<file path="config.mk">
export PLATFORM = asap7
export DESIGN_NAME = load_store_unit
export DESIGN_NICKNAME = d
export VERILOG_FILES = /design/src/rtl/load_store_unit.sv
export SDC_FILE = /design/constraint.sdc
export NUM_CORES = 1
export LEC_CHECK = 0
export ABC_AREA = 0
export BUFFER_PORTS_ARGS = -buffer_cell BUFx2_ASAP7_75t_R
export CAP_MARGIN = 20
export CORE_UTILIZATION = 35
export CORNER = TC
export CTS_BUF_LIST = BUFx8_ASAP7_75t_R BUFx16f_ASAP7_75t_R
export CTS_CLUSTER_SIZE = 25
export DETAILED_ROUTE_END_ITERATION = 12
export GPL_ROUTABILITY_DRIVEN = 1
export PLACE_DENSITY = 0.63
export RECOVER_POWER = 25
export SETUP_SLACK_MARGIN = 15.0
export SYNTH_ARGS = -nofsm -noshare
export SYNTH_HDL_FRONTEND = slang
export SYNTH_SLANG_ARGS = --single-unit
</file>
<file path="constraint.sdc">
# times in ps, capacitances in fF
create_clock -name clk -period 490 [get_ports clk]
set_input_delay 98 -clock clk [delete_from_list [all_inputs] [get_ports clk]]
set_output_delay 98 -clock clk [all_outputs]
set_load 1 [all_outputs]
</file>
<file path="src/rtl/load_store_unit.sv">
// Load/store adapter: byte/half/word requests onto a word-only, one-cycle-read memory.
// Latency: load 3, word store 2, sub-word store 4, error 2 cycles; req_ready only in IDLE (one request in flight).
module load_store_unit #(
    parameter int ADDR_WIDTH = 32
) (
    input  logic                  clk,
    input  logic                  reset,
    input  logic                  req_valid,
    output logic                  req_ready,
    input  logic                  req_write,
    input  logic [1:0]            req_size,
    input  logic                  req_signed,
    input  logic [ADDR_WIDTH-1:0] req_addr,
    input  logic [31:0]           req_wdata,
    output logic                  resp_valid,
    output logic                  resp_err,
    output logic [31:0]           resp_data,
    output logic                  mem_write_en,
    output logic [ADDR_WIDTH-1:0] mem_write_addr,
    output logic [31:0]           mem_write_data,
    output logic [ADDR_WIDTH-1:0] mem_read_addr,
    input  logic [31:0]           mem_read_data
);

    typedef enum logic [2:0] {
        IDLE = 3'd0,
        RD   = 3'd1,
        DATA = 3'd2,
        WR   = 3'd3,
        ERR  = 3'd4
    } state_t;

    localparam logic [1:0] SZ_BYTE = 2'd0;
    localparam logic [1:0] SZ_HALF = 2'd1;
    localparam logic [1:0] SZ_WORD = 2'd2;

    state_t                  state;
    state_t                  state_d;
    logic                    write_q;
    logic [1:0]              size_q;
    logic                    signed_q;
    logic [ADDR_WIDTH-1:0]   addr_q;
    logic [31:0]             wdata_q;
    logic [31:0]             merge_q;

    logic                    accept;
    logic                    misaligned;
    logic [7:0]              byte_lane;
    logic [15:0]             half_lane;
    logic [31:0]             load_val;
    logic [31:0]             merged;

    assign accept = (state == IDLE) && req_valid;

    always_comb begin
        misaligned = 1'b0;
        case (req_size)
            SZ_BYTE: misaligned = 1'b0;
            SZ_HALF: misaligned = req_addr[0];
            SZ_WORD: misaligned = (req_addr[1:0] != 2'b00);
            default: misaligned = 1'b1;
        endcase
    end

    always_ff @(posedge clk or posedge reset) begin
        if (reset) begin
            state <= IDLE;
        end else begin
            state <= state_d;
        end
    end

    always_comb begin
        state_d      = state;
        req_ready    = 1'b0;
        mem_write_en = 1'b0;
        case (state)
            IDLE: begin
                req_ready = 1'b1;
                if (req_valid) begin
                    if (misaligned) begin
                        state_d = ERR;
                    end else if (req_write && (req_size == SZ_WORD)) begin
                        state_d = WR;
                    end else begin
                        state_d = RD;
                    end
                end
            end
            RD:      state_d = DATA;
            DATA:    state_d = write_q ? WR : IDLE;
            WR: begin
                mem_write_en = 1'b1;
                state_d      = IDLE;
            end
            ERR:     state_d = IDLE;
            default: state_d = IDLE;
        endcase
    end

    // Little-endian lane selection from the word returned by memory.
    always_comb begin
        byte_lane = 8'h00;
        case (addr_q[1:0])
            2'd0:    byte_lane = mem_read_data[7:0];
            2'd1:    byte_lane = mem_read_data[15:8];
            2'd2:    byte_lane = mem_read_data[23:16];
            default: byte_lane = mem_read_data[31:24];
        endcase
        half_lane = addr_q[1] ? mem_read_data[31:16] : mem_read_data[15:0];
    end

    always_comb begin
        load_val = mem_read_data;
        case (size_q)
            SZ_BYTE: load_val = {{24{signed_q & byte_lane[7]}}, byte_lane};
            SZ_HALF: load_val = {{16{signed_q & half_lane[15]}}, half_lane};
            default: load_val = mem_read_data;
        endcase
    end

    always_comb begin
        merged = mem_read_data;
        if (size_q == SZ_BYTE) begin
            case (addr_q[1:0])
                2'd0:    merged[7:0]   = wdata_q[7:0];
                2'd1:    merged[15:8]  = wdata_q[7:0];
                2'd2:    merged[23:16] = wdata_q[7:0];
                default: merged[31:24] = wdata_q[7:0];
            endcase
        end else if (addr_q[1]) begin
            merged[31:16] = wdata_q[15:0];
        end else begin
            merged[15:0] = wdata_q[15:0];
        end
    end

    always_ff @(posedge clk or posedge reset) begin
        if (reset) begin
            write_q  <= 1'b0;
            size_q   <= 2'd0;
            signed_q <= 1'b0;
            addr_q   <= '0;
            wdata_q  <= 32'h0;
            merge_q  <= 32'h0;
        end else begin
            if (accept) begin
                write_q  <= req_write;
                size_q   <= req_size;
                signed_q <= req_signed;
                addr_q   <= req_addr;
                wdata_q  <= req_wdata;
            end
            if ((state == DATA) && write_q) begin
                merge_q <= merged;
            end
        end
    end

    // Response registers: resp_valid pulses for one cycle, err/data hold until the next response.
    always_ff @(posedge clk or posedge reset) begin
        if (reset) begin
            resp_valid <= 1'b0;
            resp_err   <= 1'b0;
            resp_data  <= 32'h0;
        end else begin
            resp_valid <= 1'b0;
            case (state)
                DATA: begin
                    if (!write_q) begin
                        resp_valid <= 1'b1;
                        resp_err   <= 1'b0;
                        resp_data  <= load_val;
                    end
                end
                WR: begin
                    resp_valid <= 1'b1;
                    resp_err   <= 1'b0;
                    resp_data  <= 32'h0;
                end
                ERR: begin
                    resp_valid <= 1'b1;
                    resp_err   <= 1'b1;
                    resp_data  <= 32'h0;
                end
                default: ;
            endcase
        end
    end

    assign mem_read_addr  = {addr_q[ADDR_WIDTH-1:2], 2'b00};
    assign mem_write_addr = {addr_q[ADDR_WIDTH-1:2], 2'b00};
    assign mem_write_data = (size_q == SZ_WORD) ? wdata_q : merge_q;

endmodule

</file>
Word-level counts from Yosys, hierarchy flattened

Index checks and enable logic that the tools add are counted.

Register bits: 137
Input port bits: 103
Output and inout bits: 132

Eq/ne operators: 12
Multiplexer cells: 25
Bitwise logic cells: 2
Reduce and logical (&&, ||, !) cells: 14

Operators by type and width:

| kind                                           | number |
|---|---|
| one-hot mux 32 bit (2 select lines)            | 2 |
| 2-to-1 mux 32 bit                              | 3 |
| 2-to-1 mux 16 bit                              | 3 |
| 2-to-1 mux 8 bit                               | 4 |
| one-hot mux 8 bit (3 select lines)             | 1 |
| one-hot mux 3 bit (3 select lines)             | 1 |
| == test 2 x 1 -> 1 bit (second input constant) | 3 |
| == test 2 bit (second input constant)          | 3 |
| == test 3 x 2 -> 1 bit (second input constant) | 2 |
| zero test 2 bit                                | 3 |
| 2-to-1 mux 3 bit                               | 2 |
| one-hot mux 1 bit (3 select lines)             | 2 |
| 2-to-1 mux 1 bit                               | 4 |
| 2-to-1 mux 2 bit                               | 2 |
| != test 2 bit (second input constant)          | 2 |
| AND reduction 2 bit                            | 2 |
| nonzero test 2 bit                             | 2 |
| == test 3 x 1 -> 1 bit (second input constant) | 1 |
| == test 3 bit (second input constant)          | 1 |
| logical AND 1 bit                              | 3 |
| zero test 3 bit                                | 1 |
| nonzero test 3 bit                             | 1 |
| OR reduction 3 bit                             | 1 |
| AND 1 bit                                      | 2 |
| other kinds (2)                                | 2 |

Depth between registers and ports, before layout

Gate-level depths: netlist (run 1).

Depth after elaboration: 6
Depth in mapped cells: 8
Gate-level depth less buffers: 5

Worst setup path after synthesis (run 1)

No wires, ideal clock.

Path type: reg-to-output
Start point: register size_q[1]
End point: output mem_write_data[30]
Arrival time: 200.5 ps
Required time: 392.0 ps
Slack: 191.5 ps
Cell stages (with the launch flop): 5
Path buffers: 1
Cells stage by stage: DFFASRHQNx1 INVx1 BUFx2 AO21x1 OA21x2

Longest elaborated chain between the ends: 2

Ends and longest elaborated chain:

| item                   | RTL line | source |
|---|---|---|
| from (decl)            | 40       | `logic [1:0] size_q;` |
| from (signal assigned) | 149      | `size_q <= req_size;` |
| == test 2 bit          | 193      | `assign mem_write_data = (size_q == SZ_WORD) ? wdata_q : merge_q;` |
| 2-to-1 mux 32 bit      | 193      |  |
| to (decl)              | 20       | `output logic [31:0] mem_write_data,` |

No other way between the ends.

Final worst setup path (run 1)

Start point: register size_q[1]
End point: output mem_write_data[24]

Same word-level chain as after synthesis.

==> results of run 1 <==
==> cells in the final DEF (no fill, tap or decap), drive strengths merged <==
cell,netlist,layout
BUF,123,262
DFFASRHQN,137,137
TIEHI,1,137
INV,107,116
OA21,91,91
NAND2,70,70
AOI21,49,49
AO21,48,48
AND3,41,41
AO221,38,38
OA211,34,34
OAI22,16,16
OAI21,11,11
AO22,8,8
AO32,7,7
AND2,6,6
CKINVDC,0,6
OR3,4,4
TIELO,1,4
AND4,3,3
OR4,3,3
NOR2,2,2
AND5,1,1
OR2,1,1
AO222,1,1
==> sequential cells by signal, summed over array words and instances, names as in the netlist <==
| name | cells |
|---|---|
| signed_q | 1 |
| size_q | 2 |
| addr_q | 32 |
| resp_data | 32 |
| wdata_q | 32 |
| state | 3 |
| resp_err | 1 |
| resp_valid | 1 |
| write_q | 1 |
| merge_q | 32 |
==> routing by layer <==
metal  GRT usage  part of all wire  up-vias
M1             -                 -     3121
M2         0.209              0.38     4786
M3         0.168              0.46      674
M4        0.0428              0.13      117
M5        0.0234             0.031        2
M6             0                 0        0
M7             0                 0        -
==> critical path, stage by stage, from the launching register on <==
cell         delay (ps)
DFFASRHQNx1          54
BUFx3                33
INVx1                16
BUFx6f               35
NAND2x1              28
BUFx3                48
AOI21x1              18
BUFx2                23
==> worst min-delay path by stage <==
| stage | end | slack (ps) | cells after the start |
|---|---|---|---|
| floorplan | resp_data[10] | 55 | 1 |
| global placement | resp_data[15] | 57 | 1 |
| detailed placement | resp_data[11] | 58 | 1 |
| CTS | addr_q[14] | 39 | 2 |
| global route | addr_q[13] | 37 | 2 |
| finish | addr_q[12] | 41 | 2 |
==> kinds of logic (layout without fill, tap and decap cells) <==
family / count (synthesis) / after routing / share of synthesized area
AO/OA/AOI/OAI: 303 / 303 / 0.306
buffers and inverters: 230 / 384 / 0.126
flip-flops: 137 / 137 / 0.461
other: 2 / 141 / 0.000776
AND/OR/NAND/NOR: 131 / 131 / 0.106
==> per-stage QoR <==
stage	power [mW]	setup slack, ps
floorplan	1.54	22.0
global placement	1.73	133
detailed placement	1.74	129
CTS	2.17	45.3
global route	2.24	31.6
finish	2.16	43.6
==> power groups by stage <==
| stage | logic, mW | clock network, mW | registers (mW) |
|---|---|---|---|
| floorplan | 0.859 | 0 | 0.679 |
| global placement | 1.02 | 0 | 0.713 |
| detailed placement | 1.03 | 0 | 0.712 |
| CTS | 1.03 | 0.432 | 0.706 |
| global route | 1.08 | 0.446 | 0.715 |
| finish | 1.02 | 0.429 | 0.707 |
==> synth_stat cells <==
master / n
AOI21x1: 49
INVx3: 1
NAND2x1: 68
AO221x1: 28
BUFx6f: 5
AND5x2: 1
NOR2x1: 2
OAI22x1: 16
OR3x1: 4
OR2x2: 1
AO221x2: 10
AO22x1: 8
INVx1: 104
TIELOx1: 1
AO21x1: 48
DFFASRHQNx1: 137
TIEHIx1: 1
AND2x4: 2
NAND2x2: 2
AND3x1: 41
AND4x1: 3
AO32x1: 7
INVx2: 2
AND2x2: 4
OR4x1: 3
OAI21x1: 11
AO222x2: 1
OA21x2: 91
BUFx2: 105
BUFx3: 13
OA211x2: 34
==> layout make-up <==
cell class                 instances  share of cell area
clock buffer                      17              0.0380
clock inverter                    15              0.0202
inverter                         107              0.0340
multi-input combinational        434               0.333
sequential                       137               0.372
tap                              132              0.0276
tie                              141              0.0442
timing repair buffer             245               0.130
==> flow_summary.toml, run 1 <==
[outcome]
status = "finished with violations"
violations = "max-capacitance violations, max-slew violations"

[setup_path]
critPathMaxFanout = 43
arrival_ps = 348
crit_type = "reg2out"
endpoint = "mem_write_data[24]"
rr_startpoint = "size_q[0]"
worst_setup_path_end_kind = "output port"
worstPathRequired_ps = 392
reg2reg_slack_ps = 131
timing.rr.end = "resp_data[15]"
setup.worst_path.start = "size_q[1]"
cp-start-kind = "flip-flop"
reg2reg_depth = 5

[power_and_ir_drop]
ir_drop_v = 0.00520
power_frac_clock = 0.199
powerDensity_nw_per_um2 = 15500
internal_power_mw = 1.32
p_leak_nw = 96.2
p_comb_frac = 0.474
netSwitchingFraction = 0.388
p_seq_frac = 0.327
p_sw_mw = 0.838

[floorplanning]
row_count = 66
initial_utilization = 0.354
die_y_um = 20.0
fp.dieArea_sq_um = 398
die_x_um = 20.0
core_sq_um = 319
io_pins = 235

[final_layout]
n_antenna_cell = 0
fin_area_sq_um = 139
nFillCells = 1685
utilization = 0.438
final_cell_count_no_fill = 1228
multi_input_area_sq_um = 46.5
drive_gt1_frac = 0.389
nNetsFinal = 1186
regArea_sq_um = 51.9
syn_to_final_growth_pct = 23.7

[drt]
m2Wirelength_um = 1130
drt_drc_violations_left = 0
drtIter0Drc = 318
finalWirelength_um = 2990
vias = 8700
drt-pass1-iter-count = 4
m4_length_um = 395
vias_per_cell = 7.08
wl_per_cell_um = 2.44
m3_length_um = 1370
ant_nets = 0

[placed_design]
port_buffers = 230
gp_congestion = 0.573
place_area_sq_um = 131
placedCellCount = 1196
place_hpwl_um = 2260

[sta]
worstMarginPinSlew_ps = 538
whs_ps = 40.8
slew_violations = 60
hold_violations = 0
rsz0062_at_grt = "no"
slew_headroom = -0.680
finalSetupTns_ps = 0
timing.final.crit_share = 0.911
fmax_mhz = 2240
fin_skew_ps = 5.92
min_period_ps = 446
setup_viol = 0

[synth]
avgSynthCellArea_sq_um = 0.140
yosysSeqAreaShare = 0.461
yosysTopAreaCell = "DFFASRHQNx1"
synthTopCellsByArea = "DFFASRHQNx1, OA21x2, BUFx2, NAND2x1, AOI21x1"
syn_inst = 803
yosysTopAreaCellShare = 0.461
ys_ff_latch = 137
synth.distinct_cells = 31
netlist_area_sq_um = 113
yosys_warnings = 1

[clock_tree]
clock-sinks = 137
cts_inserted_buffers = 17
clkLatencyLatePin_ps = 78
cts_buffer_depth = 2
cts_resized = 0
clk_pin_slew_ps = 15
cts_tree = "done"
cts_setup_buffers = 0
ctsHoldBuffers = 0
htree_num_levels = 4
clockRootBuffer = "BUFx8"

[global_route]
grt_util_all_layers = 0.0900
grt_pass1_vias = 7751
grt-ovfl-total = 0
grt_max_degree = 61
grt_pass1_wl_um = 4480

[run]
drv_cap = 1

[min_path]
worstHoldPathType = "in2reg"
hold_path.startpoint = "req_addr[12]"
Note: power is estimated with default switching activity, not from simulation.
==> run 2, diff against run 1 <==
==> constraint.sdc (replaced) <==
# times in ps, capacitances in fF
create_clock -name clk -period 490 [get_ports clk]
set_input_delay 49 -clock clk [delete_from_list [all_inputs] [get_ports clk]]
set_output_delay 49 -clock clk [all_outputs]
set_load 1 [all_outputs]
==> run 2 against run 1 <==
The run still ends with max-capacitance violations, max-slew violations unresolved; power increased by 0.48%; maximum frequency up 4.1%; register-to-register slack improved by 15 ps; cell area rose by 3.4%; clock power about the same; global-route usage grew 0.18 points; worst setup slack better by 18 ps; routed wire length rose by 2.0%; utilization increased by 1.5 points; die area unchanged; cell count is 5.9% higher.
==> flow_summary.toml, run 2 (same netlist as run 1, synthesis figures left out) <==
[setup_path]
reg2reg_depth = 5
slowest_delay_ps = 104
cp-start-kind = "flip-flop"
crit_family = "flip-flops"
worst_setup_path_end_kind = "output port"
critPathMaxFanout = 23
slowest_stage = "DFFASRHQNx1"
crit_type = "reg2out"
arrival_ps = 380
worstPathRequired_ps = 441
crit_path_cell_trace = "INVx1 > NAND2x1 > BUFx6f > OA21x2 > BUFx2"
cp_num_buf_inv = 3
cp.depth = 5

[sta]
worstMarginPinSlew_ps = 736
fmax_mhz = 2330
timing.final.crit_share = 0.875
slew_violations = 78
finalSetupTns_ps = 0
setup_viol = 0
rsz0062_at_grt = "no"
fin_skew_ps = 6.01
whs_ps = 3.95
min_period_ps = 429
slew_headroom = -1.30
hold_violations = 0

[power_and_ir_drop]
ir_drop_v = 0.00512
powerDensity_nw_per_um2 = 15100
p_leak_nw = 101
finalPower_mw = 2.17

[final_layout]
regArea_sq_um = 51.9
n_antenna_cell = 0
syn_to_final_growth_pct = 27.8
nFillCells = 1632
fin_area_sq_um = 144
multi_input_area_sq_um = 46.5
final_cell_mix = "BUFx2, DFFASRHQNx1, TIEHIx1"
drive_gt1_frac = 0.427
final_common_cell = "BUFx2"
nNetsFinal = 1259

[floorplanning]
die_x_um = 20.0
die_y_um = 20.0
row_count = 66
core_sq_um = 319
fp.dieArea_sq_um = 398
initial_utilization = 0.354
io_pins = 235

[drt]
vias = 9082
finalWirelength_um = 3050
m3_length_um = 1400
m2Wirelength_um = 1180
drtIter0Drc = 320
drt_drc_violations_left = 0
drt-pass1-iter-count = 5
ant_nets = 0
m4_length_um = 371
vias_per_cell = 6.98
wl_per_cell_um = 2.35

[outcome]
violations = "max-capacitance violations, max-slew violations"
status = "finished with violations"

[clock_tree]
cts_resized = 0
htree_num_levels = 4
cts_setup_buffers = 0
clkLatencyLatePin_ps = 78
clockRootBuffer = "BUFx8"
clock-sinks = 137
cts_buffer_depth = 2
cts_tree = "done"
cts_inserted_buffers = 17
clk_pin_slew_ps = 14

[placed_design]
port_buffers = 230
place_area_sq_um = 131
place_hpwl_um = 2250
gp_congestion = 0.582

[run]
drv_cap = 1

[global_route]
grt_pass1_vias = 8190
grt_util_all_layers = 0.0918
grt_max_degree = 78
grt_pass1_wl_um = 4620
grt-ovfl-total = 0

[min_path]
hold_depth = 2
worstHoldPathType = "in2reg"
[run 2: worst register-to-register path: stages (launching register included)]
cell	delay, ps
DFFASRHQNx1	104
AND2x4	51
AO21x1	83
NAND2x1	23
OA211x2	43
AOI21x1	16
[run 2: report_power, final]
group / switching [mW] / internal (mW) / total (mW) / leakage (nW)
Clock: 0.175 / 0.254 / 0.429 / 10.4
Sequential: 0.137 / 0.568 / 0.704 / 24.5
Combinational: 0.527 / 0.510 / 1.04 / 66.3
Total: 0.839 / 1.33 / 2.17 / 101
[run 2: cell type report]
class                      instances  area share
clock inverter                    14      0.0142
multi-input combinational        434       0.322
inverter                         107      0.0329
clock buffer                      18      0.0380
sequential                       137       0.360
tap                              132      0.0267
timing repair buffer             318       0.163
tie                              141      0.0428
[run 2: metal layers]
layer,GRT usage,share of wire
M2,0.219,0.39
M3,0.171,0.46
M4,0.0365,0.12
M5,0.0257,0.033
M6,0,0
M7,0,0
[run 2: metrics by stage]
step	util	instances	setup WS, ps
3_5_place_dp	0.412	1193	148
2_1_floorplan	-	942	71.0
6_report	0.453	1301	61.3
3_3_place_gp	0.412	1193	150
4_1_cts	0.452	1299	61.3
5_1_grt	0.453	1301	27.6
[run 2: worst paths after layout]
path,start,to,slack (ps)
worst max-delay path,size_q[1],mem_write_data[30],61
worst min-delay path,mem_read_data[7],resp_data[7],4
worst max register to register,size_q[1],merge_q[17],145
worst min register to register,resp_data[10],resp_data[10],57
max in group asynchronous,reset,merge_q[6],61
min in group asynchronous,reset,addr_q[31],150
[run 2: repair_timing]
action / CTS / global route
setup endpoints to repair: 0 / 0
hold endpoints to repair: 74 / 3
hold buffers: 74 / 2
==> run 3, diff against run 2 <==
--- a/config.mk
+++ b/config.mk
@@ -5,7 +5,7 @@
 export SDC_FILE = /design/constraint.sdc
 export NUM_CORES = 1
 export LEC_CHECK = 0
-export ABC_AREA = 0
+export ABC_AREA = 1
 export BUFFER_PORTS_ARGS = -buffer_cell BUFx2_ASAP7_75t_R
 export CAP_MARGIN = 20
 export CORE_UTILIZATION = 35
==> run 3 against run 2 <==
Critical endpoint is now mem_write_data[20]; the run still ends with max-capacitance violations, max-slew violations unresolved; routed wire length up 6.7%; largest cell class is now multi-input gates; non-clock buffer count is 15 lower; worst setup slack worse by 9.2 ps.
==> flow_summary.toml, run 3 <==
[outcome]
status = "finished with violations"
violations = "max-capacitance violations, max-slew violations"

[run]
drv_cap = 1

[synth]
yosysTopAreaCellShare = 0.422
yosysMostFrequentCell = "AO21x1"
avgSynthCellArea_sq_um = 0.131
yosys_warnings = 1
async_flop_share = 1.00
netlist_area_sq_um = 123
synthFlopType = "DFFASRHQNx1"
yosysTopAreaCell = "DFFASRHQNx1"
syn_inst = 937
synth_common_cells = "AO21x1, DFFASRHQNx1, INVx1"
synth.distinct_cells = 30
yosysSeqAreaShare = 0.422
synthTopCellsByArea = "DFFASRHQNx1, AO21x1, BUFx2, OAI21x1, NAND2x1"
ys_ff_latch = 137

[drt]
drtIter0Drc = 208
vias_per_cell = 6.78
wl_per_cell_um = 2.29
finalWirelength_um = 3260
drt_drc_violations_left = 0
vias = 9649
drt-pass1-iter-count = 4
ant_nets = 0

[setup_path]
critPathMaxFanout = 48
slowest_stage = "DFFASRHQNx1"
slowest_delay_ps = 89
arrival_ps = 389
crit_path_cell_trace = "INVx3 > NAND2x1 > BUFx6f > NOR2x1 > AO21x1 > BUFx2"
endpoint = "mem_write_data[20]"
setup.worst_path.start = "size_q[1]"
reg2reg_slack_ps = 131
cp-start-kind = "flip-flop"
timing.rr.end = "resp_data[30]"
rr_startpoint = "addr_q[1]"
cp_num_buf_inv = 3
cp.depth = 6
reg2reg_depth = 7
worstPathRequired_ps = 441
crit_type = "reg2out"
worst_setup_path_end_kind = "output port"
crit_family = "buffers and inverters"

[placed_design]
place_hpwl_um = 2450
gp_congestion = 0.572
place_area_sq_um = 142
port_buffers = 230
placedCellCount = 1333

[sta]
fmax_mhz = 2280
rsz0062_at_grt = "no"
hold_violations = 0
setup_viol = 0
worstMarginPinSlew_ps = 484
fin_skew_ps = 5.78
min_period_ps = 438
slew_headroom = -0.513
timing.final.crit_share = 0.894
finalSetupTns_ps = 0
slew_violations = 108

[power_and_ir_drop]
ir_drop_v = 0.00431
powerDensity_nw_per_um2 = 14500
p_leak_nw = 105

[floorplanning]
core_sq_um = 348
die_y_um = 20.7
io_pins = 235
initial_utilization = 0.353
fp.dieArea_sq_um = 430
row_count = 69
die_x_um = 20.7

[global_route]
grt_pass1_wl_um = 4900
grt_max_degree = 108
grt_pass1_vias = 8743
grt-ovfl-total = 0
grt_util_all_layers = 0.0913

[final_layout]
final_cell_count_no_fill = 1424
nNetsFinal = 1376
fin_area_sq_um = 153
drive_gt1_frac = 0.322
syn_to_final_growth_pct = 24.1
n_antenna_cell = 0
final_cell_mix = "BUFx2, AO21x1, DFFASRHQNx1, TIEHIx1, INVx1"
nFillCells = 1760
final_common_cell = "BUFx2"

[clock_tree]
clockRootBuffer = "BUFx8"
clkLatencyLatePin_ps = 78
cts_resized = 0
htree_num_levels = 4
clk_pin_slew_ps = 13
cts_tree = "done"
clock-sinks = 137
cts_buffer_depth = 2
cts_inserted_buffers = 17

[min_path]
worstHoldPathType = "in2reg"
hold_path.startpoint = "req_addr[7]"
hold_depth = 3
## run 3: cell count changes in the layout (fill, tap and decap cells not counted), sizes merged, moves of 26 or more
cell | previous run | this run
AO21 | 48 | 156
OA211 | 34 | 2
NOR2 | 2 | 75
AO221 | 38 | 0
AOI21 | 49 | 5
INV | 118 | 144
OAI21 | 11 | 60
OA21 | 91 | 48
## run 3: final cells by class
class,instances,area [sq um],area share
Inverter,129,5.77,0.0379
Tap cell,138,4.02,0.0264
Timing Repair Buffer,303,22.5,0.147
Clock buffer,17,5.31,0.0348
Multi-Input combinational cell,544,55.6,0.364
Sequential cell,137,51.9,0.341
Tie cell,141,6.17,0.0404
Clock inverter,15,1.28,0.00841
## run 3: worst register-to-register path, stage delays in order, from the launching register on
cell and delay (ps):
DFFASRHQNx1 102, BUFx3 53, OAI21x1 23, NAND2x1 13
AOI21x1 53, BUFx3 48, AOI211x1 22, OAI21x1 20
## run 3: cells by family after synthesis
group | after synthesis | synth area share
other | 2 | 0.000712
buffers and inverters | 254 | 0.125
AOI/OAI and AO/OA | 332 | 0.298
xor gates and xnor gates | 1 | 0.00142
DFF | 137 | 0.422
and+or+nand+nor | 211 | 0.153
## run 3: metal layers
| layer | GRT usage | vias to the layer above | wire [um] | part of all wire |
|---|---|---|---|---|
| M7 | 0 | - | 0 | 0 |
| M6 | 0 | 0 | 0 | 0 |
| M5 | 0.0319 | 0 | 152 | 0.047 |
| M4 | 0.0404 | 118 | 395 | 0.12 |
| M3 | 0.167 | 637 | 1460 | 0.45 |
| M2 | 0.213 | 5341 | 1250 | 0.38 |
| M1 | - | 3553 | - | - |
## run 3: stage by stage
| stage | hold slack [ps] | setup WS, ps | power [mW] | utilization |
|---|---|---|---|---|
| finish | 3.43 | 52.1 | 2.21 | 0.438 |
| global route | 0.196 | 38.6 | 2.29 | 0.438 |
| CTS | 0.307 | 27.0 | 2.21 | 0.435 |
| detailed placement | 56.9 | 111 | 1.79 | 0.407 |
| global placement | 56.7 | 120 | 1.78 | 0.407 |
| floorplan | 54.8 | 71.0 | 1.59 | - |
## run 3: what timing repair did
action | 4_1_cts | 5_1_grt
setup endpoints to repair | 0 | 15
setup buffers | 0 | 4
hold buffers | 43 | 12
hold endpoints to repair | 72 | 12
## run 3: where the power goes
group,leakage (nW),internal [mW],switching (mW)
combinational,71.5,0.503,0.637
clock,9.91,0.244,0.168
sequential,23.4,0.538,0.116
## run 3: worst min path at each step
stage / endpoint / slack (ps)
5_1_grt: addr_q[7] / 0.2
4_1_cts: addr_q[13] / 0.3
3_3_place_gp: resp_data[3] / 57
2_1_floorplan: resp_data[1] / 55
6_report: addr_q[7] / 3
3_5_place_dp: resp_data[3] / 57
